==> src/rtl/ram_port_arbiter_if.sv <==
// Bus between the two RAM requesters (core port C, loader port D), the RAM
// instance and the arbiter. The arbiter takes the slave view; requesters and RAM take master.
interface ram_port_arbiter_if #(
    parameter int ADDR_W = 12,
    parameter int DATA_W = 32
);
    logic              c_req;
    logic              c_we;
    logic [ADDR_W-1:0] c_addr;
    logic [DATA_W-1:0] c_wdata;
    logic              c_gnt;
    logic              c_rvalid;
    logic [DATA_W-1:0] c_rdata;
    logic              core_stall;

    logic              d_req;
    logic              d_we;
    logic              d_lock;
    logic [ADDR_W-1:0] d_addr;
    logic [DATA_W-1:0] d_wdata;
    logic              d_gnt;
    logic              d_rvalid;
    logic [DATA_W-1:0] d_rdata;

    logic [ADDR_W-1:0] ram_addr;
    logic [DATA_W-1:0] ram_wdata;
    logic              ram_store;
    logic              ram_load;
    logic [DATA_W-1:0] ram_rdata;

    modport slave (
        input  c_req, c_we, c_addr, c_wdata,
        input  d_req, d_we, d_lock, d_addr, d_wdata,
        input  ram_rdata,
        output c_gnt, c_rvalid, c_rdata, core_stall,
        output d_gnt, d_rvalid, d_rdata,
        output ram_addr, ram_wdata, ram_store, ram_load
    );

    modport master (
        output c_req, c_we, c_addr, c_wdata,
        output d_req, d_we, d_lock, d_addr, d_wdata,
        output ram_rdata,
        input  c_gnt, c_rvalid, c_rdata, core_stall,
        input  d_gnt, d_rvalid, d_rdata,
        input  ram_addr, ram_wdata, ram_store, ram_load
    );
endinterface

==> src/rtl/ram_port_arbiter.sv <==
// Single-RAM arbiter for core port C and loader port D with D burst locking.
// Define RAM_ARB_ROUND_ROBIN_EN for round-robin contention; otherwise C has fixed priority.
module ram_port_arbiter #(
    parameter int ADDR_W    = 12,
    parameter int DATA_W    = 32,
    parameter int MAX_BURST = 4
) (
    input logic               clk,
    input logic               rst,
    ram_port_arbiter_if.slave bus
);
    typedef enum logic {
        PORT_C = 1'b0,
        PORT_D = 1'b1
    } port_e;

    localparam logic [3:0] MAX_B = 4'(MAX_BURST);

    port_e       last_q, last_d;
    logic        locked_q, locked_d;
    logic [3:0]  bcnt_q, bcnt_d;
    logic        rd_pend_q, rd_pend_d;
    port_e       rd_port_q, rd_port_d;

    logic              c_win, d_win, any_win, win_we;
    logic [3:0]        bcnt_nxt;
    logic [ADDR_W-1:0] win_addr;
    logic [DATA_W-1:0] win_wdata;

    // NOTE: every always_comb output gets a default first so no path can infer a latch.
    always_comb begin
        c_win = 1'b0;
        d_win = 1'b0;
        if (!rst) begin
            if (locked_q && bus.d_req) begin
                d_win = 1'b1;
            end else if (bus.c_req && !bus.d_req) begin
                c_win = 1'b1;
            end else if (bus.d_req && !bus.c_req) begin
                d_win = 1'b1;
            end else if (bus.c_req && bus.d_req) begin
`ifdef RAM_ARB_ROUND_ROBIN_EN
                if (last_q == PORT_D) c_win = 1'b1;
                else                  d_win = 1'b1;
`else
                c_win = 1'b1;
`endif
            end
        end
    end

    always_comb begin
        any_win   = c_win | d_win;
        win_we    = d_win ? bus.d_we : bus.c_we;
        win_addr  = '0;
        win_wdata = '0;
        if (c_win) begin
            win_addr  = bus.c_addr;
            win_wdata = bus.c_wdata;
        end else if (d_win) begin
            win_addr  = bus.d_addr;
            win_wdata = bus.d_wdata;
        end
    end

    always_comb begin
        last_d    = last_q;
        locked_d  = locked_q;
        bcnt_d    = bcnt_q;
        bcnt_nxt  = locked_q ? bcnt_q + 4'd1 : 4'd1;
        rd_pend_d = any_win & ~win_we;
        rd_port_d = rd_port_q;

        if (c_win) last_d = PORT_C;
        if (d_win) last_d = PORT_D;
        if (any_win && !win_we) rd_port_d = d_win ? PORT_D : PORT_C;

        // Reaching MAX_BURST on the beat that opens the lock (MAX_BURST=1) never holds it.
        if (d_win && bus.d_lock) begin
            bcnt_d   = bcnt_nxt;
            locked_d = (bcnt_nxt != MAX_B);
        end else if (d_win || !bus.d_req) begin
            locked_d = 1'b0;
        end
    end

    // NOTE: state registers use non-blocking assignments so every flop samples pre-edge values.
    always_ff @(posedge clk) begin
        if (rst) begin
            last_q    <= PORT_D;
            locked_q  <= 1'b0;
            bcnt_q    <= 4'd0;
            rd_pend_q <= 1'b0;
            rd_port_q <= PORT_C;
        end else begin
            last_q    <= last_d;
            locked_q  <= locked_d;
            bcnt_q    <= bcnt_d;
            rd_pend_q <= rd_pend_d;
            rd_port_q <= rd_port_d;
        end
    end

    assign bus.c_gnt      = c_win;
    assign bus.d_gnt      = d_win;
    assign bus.core_stall = bus.c_req & ~c_win & ~rst;
    assign bus.ram_addr   = win_addr;
    assign bus.ram_wdata  = win_wdata;
    assign bus.ram_store  = any_win & win_we;
    assign bus.ram_load   = any_win & ~win_we;

    assign bus.c_rvalid = rd_pend_q & ~rst & (rd_port_q == PORT_C);
    assign bus.d_rvalid = rd_pend_q & ~rst & (rd_port_q == PORT_D);
    assign bus.c_rdata  = bus.c_rvalid ? bus.ram_rdata : '0;
    assign bus.d_rdata  = bus.d_rvalid ? bus.ram_rdata : '0;
endmodule
==> src/flat_wrapper.sv <==
// flat-port wrapper written by rule: the top's interface ports become plain ports
module ram_port_arbiter_flat 
#(
    parameter int ADDR_W    = 12,
    parameter int DATA_W    = 32,
    parameter int MAX_BURST = 4
)
  (clk, rst, bus_c_req, bus_c_we, bus_c_addr, bus_c_wdata, bus_d_req, bus_d_we, bus_d_lock, bus_d_addr, bus_d_wdata, bus_ram_rdata, bus_c_gnt, bus_c_rvalid, bus_c_rdata, bus_core_stall, bus_d_gnt, bus_d_rvalid, bus_d_rdata, bus_ram_addr, bus_ram_wdata, bus_ram_store, bus_ram_load);
  ram_port_arbiter_if #(.ADDR_W(ADDR_W), .DATA_W(DATA_W)) bus_i ();
  input logic clk;
  input logic rst;
  input wire logic [$bits(bus_i.c_req)-1:0] bus_c_req;
  input wire logic [$bits(bus_i.c_we)-1:0] bus_c_we;
  input wire logic [$bits(bus_i.c_addr)-1:0] bus_c_addr;
  input wire logic [$bits(bus_i.c_wdata)-1:0] bus_c_wdata;
  input wire logic [$bits(bus_i.d_req)-1:0] bus_d_req;
  input wire logic [$bits(bus_i.d_we)-1:0] bus_d_we;
  input wire logic [$bits(bus_i.d_lock)-1:0] bus_d_lock;
  input wire logic [$bits(bus_i.d_addr)-1:0] bus_d_addr;
  input wire logic [$bits(bus_i.d_wdata)-1:0] bus_d_wdata;
  input wire logic [$bits(bus_i.ram_rdata)-1:0] bus_ram_rdata;
  output wire logic [$bits(bus_i.c_gnt)-1:0] bus_c_gnt;
  output wire logic [$bits(bus_i.c_rvalid)-1:0] bus_c_rvalid;
  output wire logic [$bits(bus_i.c_rdata)-1:0] bus_c_rdata;
  output wire logic [$bits(bus_i.core_stall)-1:0] bus_core_stall;
  output wire logic [$bits(bus_i.d_gnt)-1:0] bus_d_gnt;
  output wire logic [$bits(bus_i.d_rvalid)-1:0] bus_d_rvalid;
  output wire logic [$bits(bus_i.d_rdata)-1:0] bus_d_rdata;
  output wire logic [$bits(bus_i.ram_addr)-1:0] bus_ram_addr;
  output wire logic [$bits(bus_i.ram_wdata)-1:0] bus_ram_wdata;
  output wire logic [$bits(bus_i.ram_store)-1:0] bus_ram_store;
  output wire logic [$bits(bus_i.ram_load)-1:0] bus_ram_load;
  assign bus_i.c_req = bus_c_req;
  assign bus_i.c_we = bus_c_we;
  assign bus_i.c_addr = bus_c_addr;
  assign bus_i.c_wdata = bus_c_wdata;
  assign bus_i.d_req = bus_d_req;
  assign bus_i.d_we = bus_d_we;
  assign bus_i.d_lock = bus_d_lock;
  assign bus_i.d_addr = bus_d_addr;
  assign bus_i.d_wdata = bus_d_wdata;
  assign bus_i.ram_rdata = bus_ram_rdata;
  assign bus_c_gnt = bus_i.c_gnt;
  assign bus_c_rvalid = bus_i.c_rvalid;
  assign bus_c_rdata = bus_i.c_rdata;
  assign bus_core_stall = bus_i.core_stall;
  assign bus_d_gnt = bus_i.d_gnt;
  assign bus_d_rvalid = bus_i.d_rvalid;
  assign bus_d_rdata = bus_i.d_rdata;
  assign bus_ram_addr = bus_i.ram_addr;
  assign bus_ram_wdata = bus_i.ram_wdata;
  assign bus_ram_store = bus_i.ram_store;
  assign bus_ram_load = bus_i.ram_load;
  ram_port_arbiter #(.ADDR_W(ADDR_W), .DATA_W(DATA_W), .MAX_BURST(MAX_BURST)) u_core (.clk(clk), .rst(rst), .bus(bus_i));
endmodule
==> config.mk <==
export PLATFORM = ihp-sg13g2
export DESIGN_NAME = ram_port_arbiter_flat
export DESIGN_NICKNAME = d
export VERILOG_FILES = /design/src/rtl/ram_port_arbiter_if.sv /design/src/rtl/ram_port_arbiter.sv /design/src/flat_wrapper.sv
export SDC_FILE = /design/constraint.sdc
export NUM_CORES = 1
export LEC_CHECK = 0
export BUFFER_PORTS_ARGS = -buffer_cell sg13g2_buf_2
export CAP_MARGIN = 20
export CORE_MARGIN = 22
export CORE_UTILIZATION = 25
export DETAILED_ROUTE_END_ITERATION = 7
export GPL_ROUTABILITY_DRIVEN = 0
export GPL_TIMING_DRIVEN = 0
export PLACE_DENSITY = 0.7
export SLEW_MARGIN = 0
export SYNTH_ARGS = -nofsm -noshare
export SYNTH_HDL_FRONTEND = slang
export SYNTH_SLANG_ARGS = --single-unit
==> constraint.sdc <==
create_clock -name clk -period 1.2 [get_ports clk]
set_input_delay 0.06 -clock clk [delete_from_list [all_inputs] [get_ports clk]]
set_output_delay 0.06 -clock clk [all_outputs]
set_load 0.005 [all_outputs]
==> impl_metrics.prom, run 1 <==
# TYPE chip_impl_metric gauge
chip_impl_info{name="run_status",value="completed"} 1
chip_impl_metric{name="finalMaxSlewViolations",unit=""} 0
chip_impl_metric{name="r2r_cells",unit=""} 6
chip_impl_metric{name="drt-pass1-iter-count",unit=""} 6
chip_impl_info{name="layout_commonest_cell",value="buf_2"} 1
chip_impl_metric{name="wl",unit="mm"} 14.42
chip_impl_metric{name="cts_hold_buf",unit=""} 0
chip_impl_metric{name="post_route_cells_drive_above_1_share",unit="%"} 52.74
chip_impl_metric{name="syn_area",unit="um2"} 2658
chip_impl_metric{name="placement.io_buffers",unit=""} 241
chip_impl_metric{name="fin_crit",unit="ns"} 1.136
chip_impl_metric{name="power_density",unit="nW/um2"} 177.9
chip_impl_metric{name="final_net_count",unit=""} 676
chip_impl_info{name="grt_setup_unrepaired",value="true"} 1
chip_impl_metric{name="detailed_routed_wire_length_on_metal3",unit="mm"} 7.545
chip_impl_metric{name="cts_max_level",unit=""} 1
chip_impl_metric{name="drc",unit=""} 0
chip_impl_metric{name="number_of_endpoints_failing_setup_at_the_final_stage",unit=""} 0
chip_impl_metric{name="wire_per_inst",unit="um"} 26.32
chip_impl_metric{name="final-instance-count-excl-fill",unit=""} 548
chip_impl_info{name="tritoncts",value="built"} 1
chip_impl_metric{name="via_count",unit=""} 2556
chip_impl_metric{name="ys_seq_elements",unit=""} 7
chip_impl_info{name="r2r-end",value="u_core.bcnt_q[3]"} 1
chip_impl_metric{name="syn-mean-instance-area",unit="um2"} 9.808
chip_impl_metric{name="relSlewSlack",unit="%"} 93.17
chip_impl_metric{name="hold_viol",unit=""} 0
chip_impl_metric{name="critPathMaxFanout",unit=""} 8
chip_impl_metric{name="pwr-share-comb",unit="%"} 50.9
chip_impl_metric{name="preCtsSetupSlack",unit="ns"} -0.4293
chip_impl_metric{name="maximum_capacitance_violations",unit=""} 0
chip_impl_metric{name="sw_frac_of_total",unit="%"} 27.19
chip_impl_metric{name="grt_max_degree",unit=""} 9
chip_impl_metric{name="flow.area_growth_from_synthesis",unit="%"} 108.5
chip_impl_metric{name="postSynthCellCount",unit=""} 271
chip_impl_metric{name="wirelength_metal2",unit="mm"} 6.689
chip_impl_metric{name="insertion_delay",unit="ns"} 0.17
chip_impl_metric{name="dpl.cell_count",unit=""} 536
chip_impl_info{name="clk_root_buffer_cell",value="buf_4"} 1
chip_impl_metric{name="layout_worst_path_cycle_share",unit="%"} 94.71
chip_impl_metric{name="setup_skew",unit="ns"} 0.008447
chip_impl_metric{name="cts.clk_slew.worst_paths",unit="ns"} 0.03
chip_impl_metric{name="gr-total-overflow",unit=""} 0
chip_impl_metric{name="min_path_cells",unit=""} 2
chip_impl_info{name="hold_class",value="in2reg"} 1
chip_impl_info{name="critical_path.startpoint_type",value="flip-flop"} 1
chip_impl_metric{name="drt-vias-per-instance",unit=""} 4.664
chip_impl_metric{name="seq_power_share",unit="%"} 33.0
chip_impl_metric{name="numClockSinks",unit=""} 7
chip_impl_metric{name="postLayoutCoreUtil",unit="%"} 52.86
chip_impl_metric{name="antenna_violating_nets_post_route",unit=""} 0
chip_impl_metric{name="hold_slack",unit="ns"} 0.05705
chip_impl_metric{name="number_of_max_fanout_violations_in_the_final_report",unit=""} 0
chip_impl_info{name="timing.hold.worst_endpoint",value="u_core.rd_port_q"} 1
chip_impl_metric{name="worst-r2r-setup-slack",unit="ns"} 0.22
chip_impl_metric{name="grt_pass1_vias",unit=""} 2607
chip_impl_metric{name="post_synth_num_cell_types",unit=""} 24
chip_impl_metric{name="global_route_wire_length_before_repair",unit="mm"} 19.73
chip_impl_metric{name="drt-initial-drc-count",unit=""} 92
chip_impl_metric{name="worst-endpoint-arrival",unit="ns"} 1.08
chip_impl_info{name="worst-setup-path-type",value="reg2out"} 1
chip_impl_info{name="worst_setup_path_end_kind",value="primary output"} 1
chip_impl_metric{name="yosys_warnings",unit=""} 1
chip_impl_metric{name="core_footprint",unit="um2"} 10480
chip_impl_metric{name="leakage_power",unit="nW"} 356.4
chip_impl_metric{name="clkPwrFrac",unit="%"} 16.1
chip_impl_metric{name="die_area",unit="um2"} 21640
chip_impl_metric{name="rows",unit=""} 27
chip_impl_metric{name="p_int",unit="mW"} 0.7172
chip_impl_metric{name="tns_setup",unit="ns"} 0
chip_impl_metric{name="vdd_ir_drop_max",unit="mV"} 3.091
chip_impl_metric{name="die_h",unit="um"} 147.1
chip_impl_metric{name="detailed_place_hpwl",unit="mm"} 12.86
chip_impl_info{name="crit-reg2reg-launch",value="u_core.locked_q"} 1
chip_impl_metric{name="max_freq",unit="MHz"} 879.9
chip_impl_metric{name="switchingPower",unit="mW"} 0.2680
chip_impl_metric{name="cts-root-to-sink-buffers",unit=""} 2
chip_impl_info{name="most-common-layout-cells",value="buf_2, and2_1, inv_1, o21ai_1, nand2_1"} 1
chip_impl_info{name="hold_start",value="bus_d_we"} 1
chip_impl_metric{name="grtUsageTotal",unit="%"} 8.358
chip_impl_metric{name="wl_metal4",unit="um"} 188
chip_impl_metric{name="worst_slew_pin_slew",unit="ns"} 0.1712
chip_impl_metric{name="critical_path_required",unit="ns"} 1.14
chip_impl_metric{name="die_x",unit="um"} 147.1
chip_impl_metric{name="synth_seq_area_share",unit="%"} 12.90
chip_impl_metric{name="setup_ws",unit="ns"} 0.06351
chip_impl_metric{name="antenna_violations_before_repair",unit=""} 0
chip_impl_metric{name="cts_inserted_buffers",unit=""} 3
chip_impl_metric{name="ioPinCount",unit=""} 242
chip_impl_metric{name="floorplan.tapcells",unit=""} 0
chip_impl_metric{name="start_util",unit="%"} 25.35
chip_impl_metric{name="n_antenna_cell",unit=""} 0
cells by family after synthesis:
kind of cell,Yosys count,synth area share (%)
AND/OR/NAND/NOR,137,45.39
other,1,0.2730
AO/OA/AOI/OAI,55,18.84
flip-flops,7,12.90
buffers and inverters,71,22.59
power by group through the flow:
stage	Clock [mW]	Combinational, mW	Sequential, mW
5_1_grt	0.171	0.543	0.326
4_1_cts	0.155	0.476	0.325
6_report	0.158	0.502	0.326
3_5_place_dp	0	0.427	0.329
3_3_place_gp	0	0.407	0.328
2_1_floorplan	0	0.150	0.328
registers in the layout, indices dropped and copies added (netlist names):
name	cells
u_core.bcnt_q	4
u_core.locked_q	1
u_core.rd_pend_q	1
u_core.rd_port_q	1
Yosys cell counts:
cell type	count	share of area (%)
buf_2	4	1.4
a21oi_1	7	2.4
buf_16	1	1.7
nand3_1	6	2.0
nand2b_2	1	0.55
inv_1	51	10
nand2b_1	3	1.0
o21ai_1	47	16
nor2b_1	1	0.34
nand2_1	47	13
a22oi_1	1	0.41
and2_1	64	22
nor3_2	1	0.61
or4_1	1	0.55
dfrbpq_1	7	13
buf_4	7	3.8
buf_8	5	4.4
and3_1	2	0.96
nor4_1	1	0.41
nand3b_1	5	2.4
nand4_1	2	0.82
nor3_1	3	1.0
buf_1	3	0.82
tiehi	1	0.27
what timing repair did:
item,4_1_cts,5_1_grt
pin swaps,3,3
setup buffers,7,4
gates resized for setup,42,24
cloned,0,0
setup endpoints to repair,47,60
cell type report:
type / count / area (um2)
fillers: 659 / 4942
repair buffers: 268 / 2685
multi-input cells: 192 / 1755
plain buffers: 19 / 379.2
flip-flops and latches: 7 / 344.7
inverters: 51 / 277.6
tie cells: 7 / 50.80
clock buffers: 3 / 43.55
clock inverters: 1 / 5.443
stage by stage:
step	cell area, um2	total power [mW]
3_3_place_gp	4888	0.7350
6_report	5541	0.9856
5_1_grt	5541	1.040
3_5_place_dp	5019	0.7558
4_1_cts	5367	0.9563
2_1_floorplan	2702	0.4776
critical path: stages, from the launching register on:
cell and delay (ns):
dfrbpq_1 0.20, nor3_2 0.18, buf_1 0.15, buf_1 0.18, and2_1 0.13, buf_2 0.08
per-layer routing:
layer	vias to the layer above	global-route usage [%]	part of all wire [%]
Metal5	-	0	0
Metal4	0	0	1.3
Metal3	54	15.31	52
Metal2	1124	18.38	46
Metal1	1378	-	-
worst max path at each step:
stage                      from           endpoint  cells past startpoint
6_report       u_core.rd_port_q    bus_c_rdata[21]                      5
5_1_grt        u_core.rd_port_q    bus_c_rdata[28]                      6
4_1_cts         u_core.locked_q  bus_ram_wdata[26]                     10
3_5_place_dp    u_core.locked_q  bus_ram_wdata[26]                     11
3_3_place_gp    u_core.locked_q  bus_ram_wdata[20]                      8
2_1_floorplan   u_core.locked_q   u_core.bcnt_q[3]                      6
(Power assumes the default switching activity.)
==> run 2: changes to the inputs <==
--- a/config.mk
+++ b/config.mk
@@ -7,12 +7,14 @@
 export LEC_CHECK = 0
 export BUFFER_PORTS_ARGS = -buffer_cell sg13g2_buf_2
 export CAP_MARGIN = 20
+export CELL_PAD_IN_SITES_DETAIL_PLACEMENT = 0
+export CELL_PAD_IN_SITES_GLOBAL_PLACEMENT = 2
 export CORE_MARGIN = 22
-export CORE_UTILIZATION = 25
+export CORE_UTILIZATION = 14
 export DETAILED_ROUTE_END_ITERATION = 7
 export GPL_ROUTABILITY_DRIVEN = 0
 export GPL_TIMING_DRIVEN = 0
-export PLACE_DENSITY = 0.7
+export PLACE_DENSITY = 0.88
 export SLEW_MARGIN = 0
 export SYNTH_ARGS = -nofsm -noshare
 export SYNTH_HDL_FRONTEND = slang
==> run 2 against run 1 <==
  * Clock power is essentially flat
  * Sequential share of layout area grew 0.15 points
  * Largest cell class unchanged
  * Sequential cell count is the same
  * Cell count is the same
  * Via count shrank 2.5%
  * Critical path type unchanged
==> impl_metrics.prom, run 2 (synthesis gave the netlist of run 1 again) <==
# TYPE chip_impl_metric gauge
chip_impl_info{name="run_status",value="completed"} 1
chip_impl_metric{name="drt-vias-per-instance",unit=""} 4.549
chip_impl_metric{name="die_h",unit="um"} 181.8
chip_impl_metric{name="global_route_wire_length_before_repair",unit="mm"} 20.31
chip_impl_metric{name="number_of_max_fanout_violations_in_the_final_report",unit=""} 0
chip_impl_metric{name="post_route_cells_drive_above_1_share",unit="%"} 51.28
chip_impl_metric{name="core_footprint",unit="um2"} 18680
chip_impl_metric{name="worst_slew_pin_slew",unit="ns"} 0.1781
chip_impl_metric{name="wirelength_metal2",unit="mm"} 6.559
chip_impl_metric{name="setup_skew",unit="ns"} 0.005296
chip_impl_metric{name="cts_hold_buf",unit=""} 0
chip_impl_info{name="critical-path-top-cell-by-count",value="buf_8"} 1
chip_impl_metric{name="setup_ws",unit="ns"} 0.08071
chip_impl_metric{name="number_of_endpoints_failing_setup_at_the_final_stage",unit=""} 0
chip_impl_info{name="layout_commonest_cell",value="buf_2"} 1
chip_impl_metric{name="cts.clk_slew.worst_paths",unit="ns"} 0.03
chip_impl_metric{name="n_antenna_cell",unit=""} 0
chip_impl_info{name="registers.top_by_ff_count",value="u_core.bcnt_q"} 1
chip_impl_metric{name="finalMaxSlewViolations",unit=""} 0
chip_impl_metric{name="gr-total-overflow",unit=""} 0
chip_impl_metric{name="maximum_capacitance_violations",unit=""} 0
chip_impl_metric{name="via_count",unit=""} 2493
chip_impl_metric{name="largest_register_ff_count",unit=""} 4
chip_impl_metric{name="cts-root-to-sink-buffers",unit=""} 2
chip_impl_info{name="critical_path.startpoint_type",value="flip-flop"} 1
chip_impl_metric{name="wl",unit="mm"} 14.46
chip_impl_info{name="cp_slowest_cell",value="dfrbpq_2"} 1
chip_impl_metric{name="wire_per_inst",unit="um"} 26.39
chip_impl_metric{name="cp_slowest_stage_delay",unit="ns"} 0.20
chip_impl_metric{name="antenna_violating_nets_post_route",unit=""} 0
chip_impl_metric{name="floorplan.tapcells",unit=""} 0
chip_impl_metric{name="max_freq",unit="MHz"} 893.4
chip_impl_metric{name="post_dp_cell_area",unit="um2"} 5019
chip_impl_metric{name="hold_viol",unit=""} 0
chip_impl_metric{name="grt_pass1_vias",unit=""} 2628
chip_impl_metric{name="start_util",unit="%"} 14.23
chip_impl_info{name="hold_class",value="in2reg"} 1
chip_impl_info{name="clk_root_buffer_cell",value="buf_4"} 1
chip_impl_metric{name="detailed_place_hpwl",unit="mm"} 13.03
chip_impl_metric{name="critical_path_required",unit="ns"} 1.14
chip_impl_info{name="tritoncts",value="built"} 1
chip_impl_metric{name="relSlewSlack",unit="%"} 92.90
chip_impl_metric{name="die_x",unit="um"} 181.8
chip_impl_metric{name="layout_worst_path_cycle_share",unit="%"} 93.27
chip_impl_metric{name="ioPinCount",unit=""} 242
chip_impl_metric{name="grtUsageTotal",unit="%"} 5.596
chip_impl_metric{name="die_area",unit="um2"} 33050
chip_impl_metric{name="wl_metal4",unit="um"} 115
chip_impl_metric{name="numClockSinks",unit=""} 7
chip_impl_metric{name="insertion_delay",unit="ns"} 0.16
chip_impl_info{name="path_cells",value="nand2_2 -> and3_1 -> buf_8 -> buf_16 -> buf_8 -> buf_8 -> nand2_1 -> o21ai_1 -> buf_2"} 1
chip_impl_metric{name="drt-pass1-iter-count",unit=""} 4
chip_impl_metric{name="leakage_power",unit="nW"} 865.4
chip_impl_info{name="worst_setup_path_end_kind",value="primary output"} 1
chip_impl_metric{name="placement.io_buffers",unit=""} 241
chip_impl_metric{name="preCtsSetupSlack",unit="ns"} -0.4526
chip_impl_metric{name="fin_crit",unit="ns"} 1.119
chip_impl_metric{name="flow.area_growth_from_synthesis",unit="%"} 103.5
chip_impl_metric{name="cts_max_level",unit=""} 1
chip_impl_metric{name="power_density",unit="nW/um2"} 177.6
chip_impl_metric{name="post-route-cell-area",unit="um2"} 5411
chip_impl_info{name="most-common-layout-cells",value="buf_2, and2_1, inv_1, o21ai_1, nand2_1"} 1
chip_impl_metric{name="final_net_count",unit=""} 676
chip_impl_metric{name="cts_inserted_buffers",unit=""} 3
chip_impl_metric{name="drt-initial-drc-count",unit=""} 84
chip_impl_metric{name="critPathMaxFanout",unit=""} 8
chip_impl_info{name="worst-setup-path-type",value="reg2out"} 1
chip_impl_metric{name="antenna_violations_before_repair",unit=""} 0
chip_impl_metric{name="grt_max_degree",unit=""} 9
chip_impl_metric{name="worst-endpoint-arrival",unit="ns"} 1.06
chip_impl_metric{name="detailed_routed_wire_length_on_metal3",unit="mm"} 7.789
chip_impl_metric{name="drc",unit=""} 0
chip_impl_metric{name="rows",unit=""} 36
chip_impl_metric{name="vdd_ir_drop_max",unit="mV"} 1.342
run 2: metal layers:
| layer | part of all wire [%] | track usage, % | vias to the layer above |
|---|---|---|---|
| Metal4 | 0.80 | 0 | 0 |
| Metal2 | 45 | 11.74 | 1095 |
| Metal1 | - | - | 1380 |
| Metal3 | 54 | 10.69 | 18 |
| Metal5 | 0 | 0 | - |
run 2: cell type report:
class,count,area [um2]
flip-flops and latches,7,344.7
clock inverters,1,5.443
multi-input cells,192,1715
tie cells,7,50.80
plain buffers,19,366.5
fillers,1333,13270
clock buffers,3,43.55
inverters,51,277.6
repair buffers,268,2607
run 2: critical path: cells and delay by family (launching register included):
family                 cells  cell delay (ns)
AOI/OAI and AO/OA          1             0.06
buffers and inverters      5             0.40
DFF                        1             0.20
and+or+nand+nor            3             0.23
run 2: worst paths after layout:
check	start	endpoint	slack [ns]	depth (start not counted)
worst min-delay path	bus_d_we	u_core.rd_port_q	0.06	2
worst max register to register	u_core.locked_q	u_core.bcnt_q[3]	0.22	6
worst min register to register	u_core.rd_port_q	u_core.rd_port_q	0.32	2
worst max-delay path	u_core.locked_q	bus_ram_wdata[22]	0.08	9
run 2: repair_timing:
item,in CTS,in global routing
resized for setup,41,13
pin swaps,2,4
gates cloned,0,0
endpoints found under the setup margin,46,79
setup buffers,8,3
run 2: metrics by stage:
step | total power [mW] | setup TNS [ns] | hold slack [ns] | instances | util [%]
floorplan | 0.4776 | 0 | 0.1415 | 277 | -
global placement | 0.7411 | 0 | 0.2214 | 518 | 26.17
detailed placement | 0.7567 | -16.04 | 0.2268 | 536 | 26.86
CTS | 0.9563 | -0.001577 | 0.05513 | 547 | 28.72
global route | 1.022 | -0.001572 | 0.07449 | 548 | 28.96
finish | 0.9610 | 0 | 0.05774 | 548 | 28.96
run 2: report_power, final:
part           switching (mW)  internal [mW]  total, mW
registers             0.00278          0.323      0.325
logic                   0.195          0.286      0.481
clock network          0.0602         0.0938      0.155
total                   0.258          0.703      0.961
==> run 3: changes to the inputs <==
--- a/config.mk
+++ b/config.mk
@@ -13,7 +13,6 @@
 export CORE_UTILIZATION = 14
 export DETAILED_ROUTE_END_ITERATION = 7
 export GPL_ROUTABILITY_DRIVEN = 0
-export GPL_TIMING_DRIVEN = 0
 export PLACE_DENSITY = 0.88
 export SLEW_MARGIN = 0
 export SYNTH_ARGS = -nofsm -noshare
==> run 3 against run 2 <==
  * Critical path depth decreased by 2
  * Clock power decreased by 4%
  * Combinational power fell by 15%
  * Worst setup slack improved by 0.0058 ns
  * Die area stayed put
  * Non-clock buffer count down 12
  * Cell count is 2.2% lower
  * Count of clock-buffer cells in the layout unchanged
  * Fmax increased by 0.52%
  * Sequential share of layout area rose by 0.62 points
  * Register-to-register slack got worse by 0.02 ns
  * Hold slack gained 0.0056 ns
  * Critical path type unchanged
  * Critical endpoint is now bus_ram_wdata[6]
  * Largest power group unchanged
  * Highest routed layer unchanged
==> impl_metrics.prom, run 3 (synthesis gave the netlist of run 1 again) <==
# TYPE chip_impl_metric gauge
chip_impl_info{name="run_status",value="completed"} 1
chip_impl_metric{name="grt_pass1_vias",unit=""} 2518
chip_impl_metric{name="rows",unit=""} 36
chip_impl_metric{name="setup_ws",unit="ns"} 0.08652
chip_impl_metric{name="critical_path_required",unit="ns"} 1.14
chip_impl_metric{name="wire_per_inst",unit="um"} 26.21
chip_impl_metric{name="vdd_ir_drop_max",unit="mV"} 2.048
chip_impl_metric{name="post-route-cell-area",unit="um2"} 4928
chip_impl_info{name="grt_setup_unrepaired",value="true"} 1
chip_impl_metric{name="detailed_place_hpwl",unit="mm"} 12.89
chip_impl_info{name="hold_class",value="in2reg"} 1
chip_impl_metric{name="worst-path-buf-inv",unit=""} 3
chip_impl_metric{name="number_of_endpoints_failing_setup_at_the_final_stage",unit=""} 0
chip_impl_info{name="most-common-layout-cells",value="buf_2, and2_1, inv_1, nand2_1, o21ai_1"} 1
chip_impl_metric{name="postLayoutCoreUtil",unit="%"} 26.38
chip_impl_metric{name="worst_slew_pin_slew",unit="ns"} 0.2227
chip_impl_info{name="cp_slowest_cell",value="dfrbpq_2"} 1
chip_impl_metric{name="finalMaxSlewViolations",unit=""} 0
chip_impl_metric{name="wl_metal4",unit="um"} 97
chip_impl_info{name="worst_setup_path_end_kind",value="primary output"} 1
chip_impl_metric{name="dpl.cell_count",unit=""} 531
chip_impl_metric{name="cts_inserted_buffers",unit=""} 3
chip_impl_metric{name="power_density",unit="nW/um2"} 179.1
chip_impl_metric{name="cts.clk_slew.worst_paths",unit="ns"} 0.03
chip_impl_metric{name="n_antenna_cell",unit=""} 0
chip_impl_metric{name="detailed_routed_wire_length_on_metal3",unit="mm"} 7.789
chip_impl_metric{name="hold_viol",unit=""} 0
chip_impl_info{name="tritoncts",value="built"} 1
chip_impl_metric{name="layout_worst_path_cycle_share",unit="%"} 92.79
chip_impl_metric{name="cts_max_level",unit=""} 1
chip_impl_metric{name="hold_slack",unit="ns"} 0.06338
chip_impl_metric{name="grtUsageTotal",unit="%"} 5.361
chip_impl_metric{name="cp_slowest_stage_delay",unit="ns"} 0.21
chip_impl_metric{name="numClockSinks",unit=""} 7
chip_impl_metric{name="core_footprint",unit="um2"} 18680
chip_impl_metric{name="leakage_power",unit="nW"} 885.9
chip_impl_metric{name="post_dp_cell_area",unit="um2"} 4834
chip_impl_metric{name="drc",unit=""} 0
chip_impl_metric{name="die_h",unit="um"} 181.8
chip_impl_metric{name="setup_skew",unit="ns"} 0.0003386
chip_impl_metric{name="die_area",unit="um2"} 33050
chip_impl_metric{name="cts-root-to-sink-buffers",unit=""} 2
chip_impl_metric{name="placement.io_buffers",unit=""} 241
chip_impl_metric{name="die_x",unit="um"} 181.8
chip_impl_metric{name="number_of_max_fanout_violations_in_the_final_report",unit=""} 0
chip_impl_metric{name="preCtsSetupSlack",unit="ns"} 0.08934
chip_impl_metric{name="start_util",unit="%"} 14.23
chip_impl_metric{name="maximum_capacitance_violations",unit=""} 0
chip_impl_metric{name="fin_crit",unit="ns"} 1.113
chip_impl_info{name="path_cells",value="nand2_1 -> and3_2 -> buf_8 -> buf_4 -> nand2_1 -> o21ai_1 -> buf_2"} 1
chip_impl_metric{name="grt_max_degree",unit=""} 9
chip_impl_metric{name="critPathMaxFanout",unit=""} 8
chip_impl_metric{name="via_count",unit=""} 2454
chip_impl_metric{name="drt-initial-drc-count",unit=""} 55
chip_impl_info{name="worst-setup-path-type",value="reg2out"} 1
chip_impl_info{name="registers.top_by_ff_count",value="u_core.bcnt_q"} 1
chip_impl_metric{name="final_net_count",unit=""} 664
chip_impl_info{name="critical_path.startpoint_type",value="flip-flop"} 1
chip_impl_info{name="clk_root_buffer_cell",value="buf_4"} 1
chip_impl_metric{name="floorplan.tapcells",unit=""} 0
chip_impl_metric{name="ioPinCount",unit=""} 242
chip_impl_info{name="critical-path-top-cell-by-count",value="nand2_1"} 1
chip_impl_metric{name="drt-pass1-iter-count",unit=""} 4
chip_impl_metric{name="tns_setup",unit="ns"} 0
chip_impl_metric{name="relSlewSlack",unit="%"} 91.12
chip_impl_metric{name="drt-vias-per-instance",unit=""} 4.578
chip_impl_metric{name="worst-endpoint-arrival",unit="ns"} 1.05
chip_impl_metric{name="insertion_delay",unit="ns"} 0.16
chip_impl_info{name="crit_path_leading_delay_family",value="simple AND/OR/NAND/NOR gates"} 1
chip_impl_info{name="layout_commonest_cell",value="buf_2"} 1
chip_impl_metric{name="flow.area_growth_from_synthesis",unit="%"} 85.39
chip_impl_metric{name="antenna_violations_before_repair",unit=""} 0
chip_impl_metric{name="total_power",unit="mW"} 0.8826
chip_impl_metric{name="gr-total-overflow",unit=""} 0
chip_impl_metric{name="max_freq",unit="MHz"} 898.1
chip_impl_metric{name="global_route_wire_length_before_repair",unit="mm"} 19.76
chip_impl_metric{name="wirelength_metal2",unit="mm"} 6.161
chip_impl_metric{name="cts_hold_buf",unit=""} 0
chip_impl_metric{name="wl",unit="mm"} 14.05
chip_impl_metric{name="antenna_violating_nets_post_route",unit=""} 0
chip_impl_metric{name="post_route_cells_drive_above_1_share",unit="%"} 47.95
chip_impl_metric{name="largest_register_ff_count",unit=""} 4
chip_impl_metric{name="final-instance-count-excl-fill",unit=""} 536
==> run 3: path summary, 6_finish.rpt <==
path	startpoint	end	slack, ns	cells past startpoint
worst min-delay path	bus_d_we	u_core.rd_port_q	0.06	2
worst max register to register	u_core.locked_q	u_core.bcnt_q[1]	0.20	5
worst min register to register	u_core.locked_q	u_core.locked_q	0.32	1
worst max-delay path	u_core.locked_q	bus_ram_wdata[6]	0.09	7
==> run 3: repair_timing <==
| action | CTS | global route |
|---|---|---|
| resized for setup | 3 | 4 |
| setup endpoints to repair | 41 | 43 |
| setup buffers | 1 | 1 |
| pin swaps | 0 | 0 |
==> run 3: worst reg2reg max path, delay by kind of cell (launching register included) <==
kind / cells / stage delay [ns]
AND/OR/NAND/NOR: 2 / 0.35
flip-flops: 1 / 0.22
buffers and inverters: 1 / 0.16
AO/OA/AOI/OAI: 2 / 0.16
==> run 3: power breakdown <==
group | switching (mW) | internal, mW | total (mW)
sequential | 0.00314 | 0.323 | 0.326
clock | 0.0541 | 0.0937 | 0.149
combinational | 0.179 | 0.228 | 0.408
total | 0.237 | 0.645 | 0.883
==> run 3: metal layers <==
metal	GRT usage (%)	vias up	share of wire, %
Metal1	-	1356	-
Metal2	10.95	1078	44
Metal3	10.47	20	55
Metal4	0	0	0.69
Metal5	0	-	0
==> run 3: layout make-up <==
| cell class | count | area (um2) |
|---|---|---|
| fill | 1353 | 13750 |
| timing repair buffer | 275 | 2493 |
| multi-input combinational | 192 | 1713 |
| sequential | 7 | 344.7 |
| inverter | 51 | 277.6 |
| tie | 7 | 50.80 |
| clock buffer | 3 | 43.55 |
| clock inverter | 1 | 5.443 |
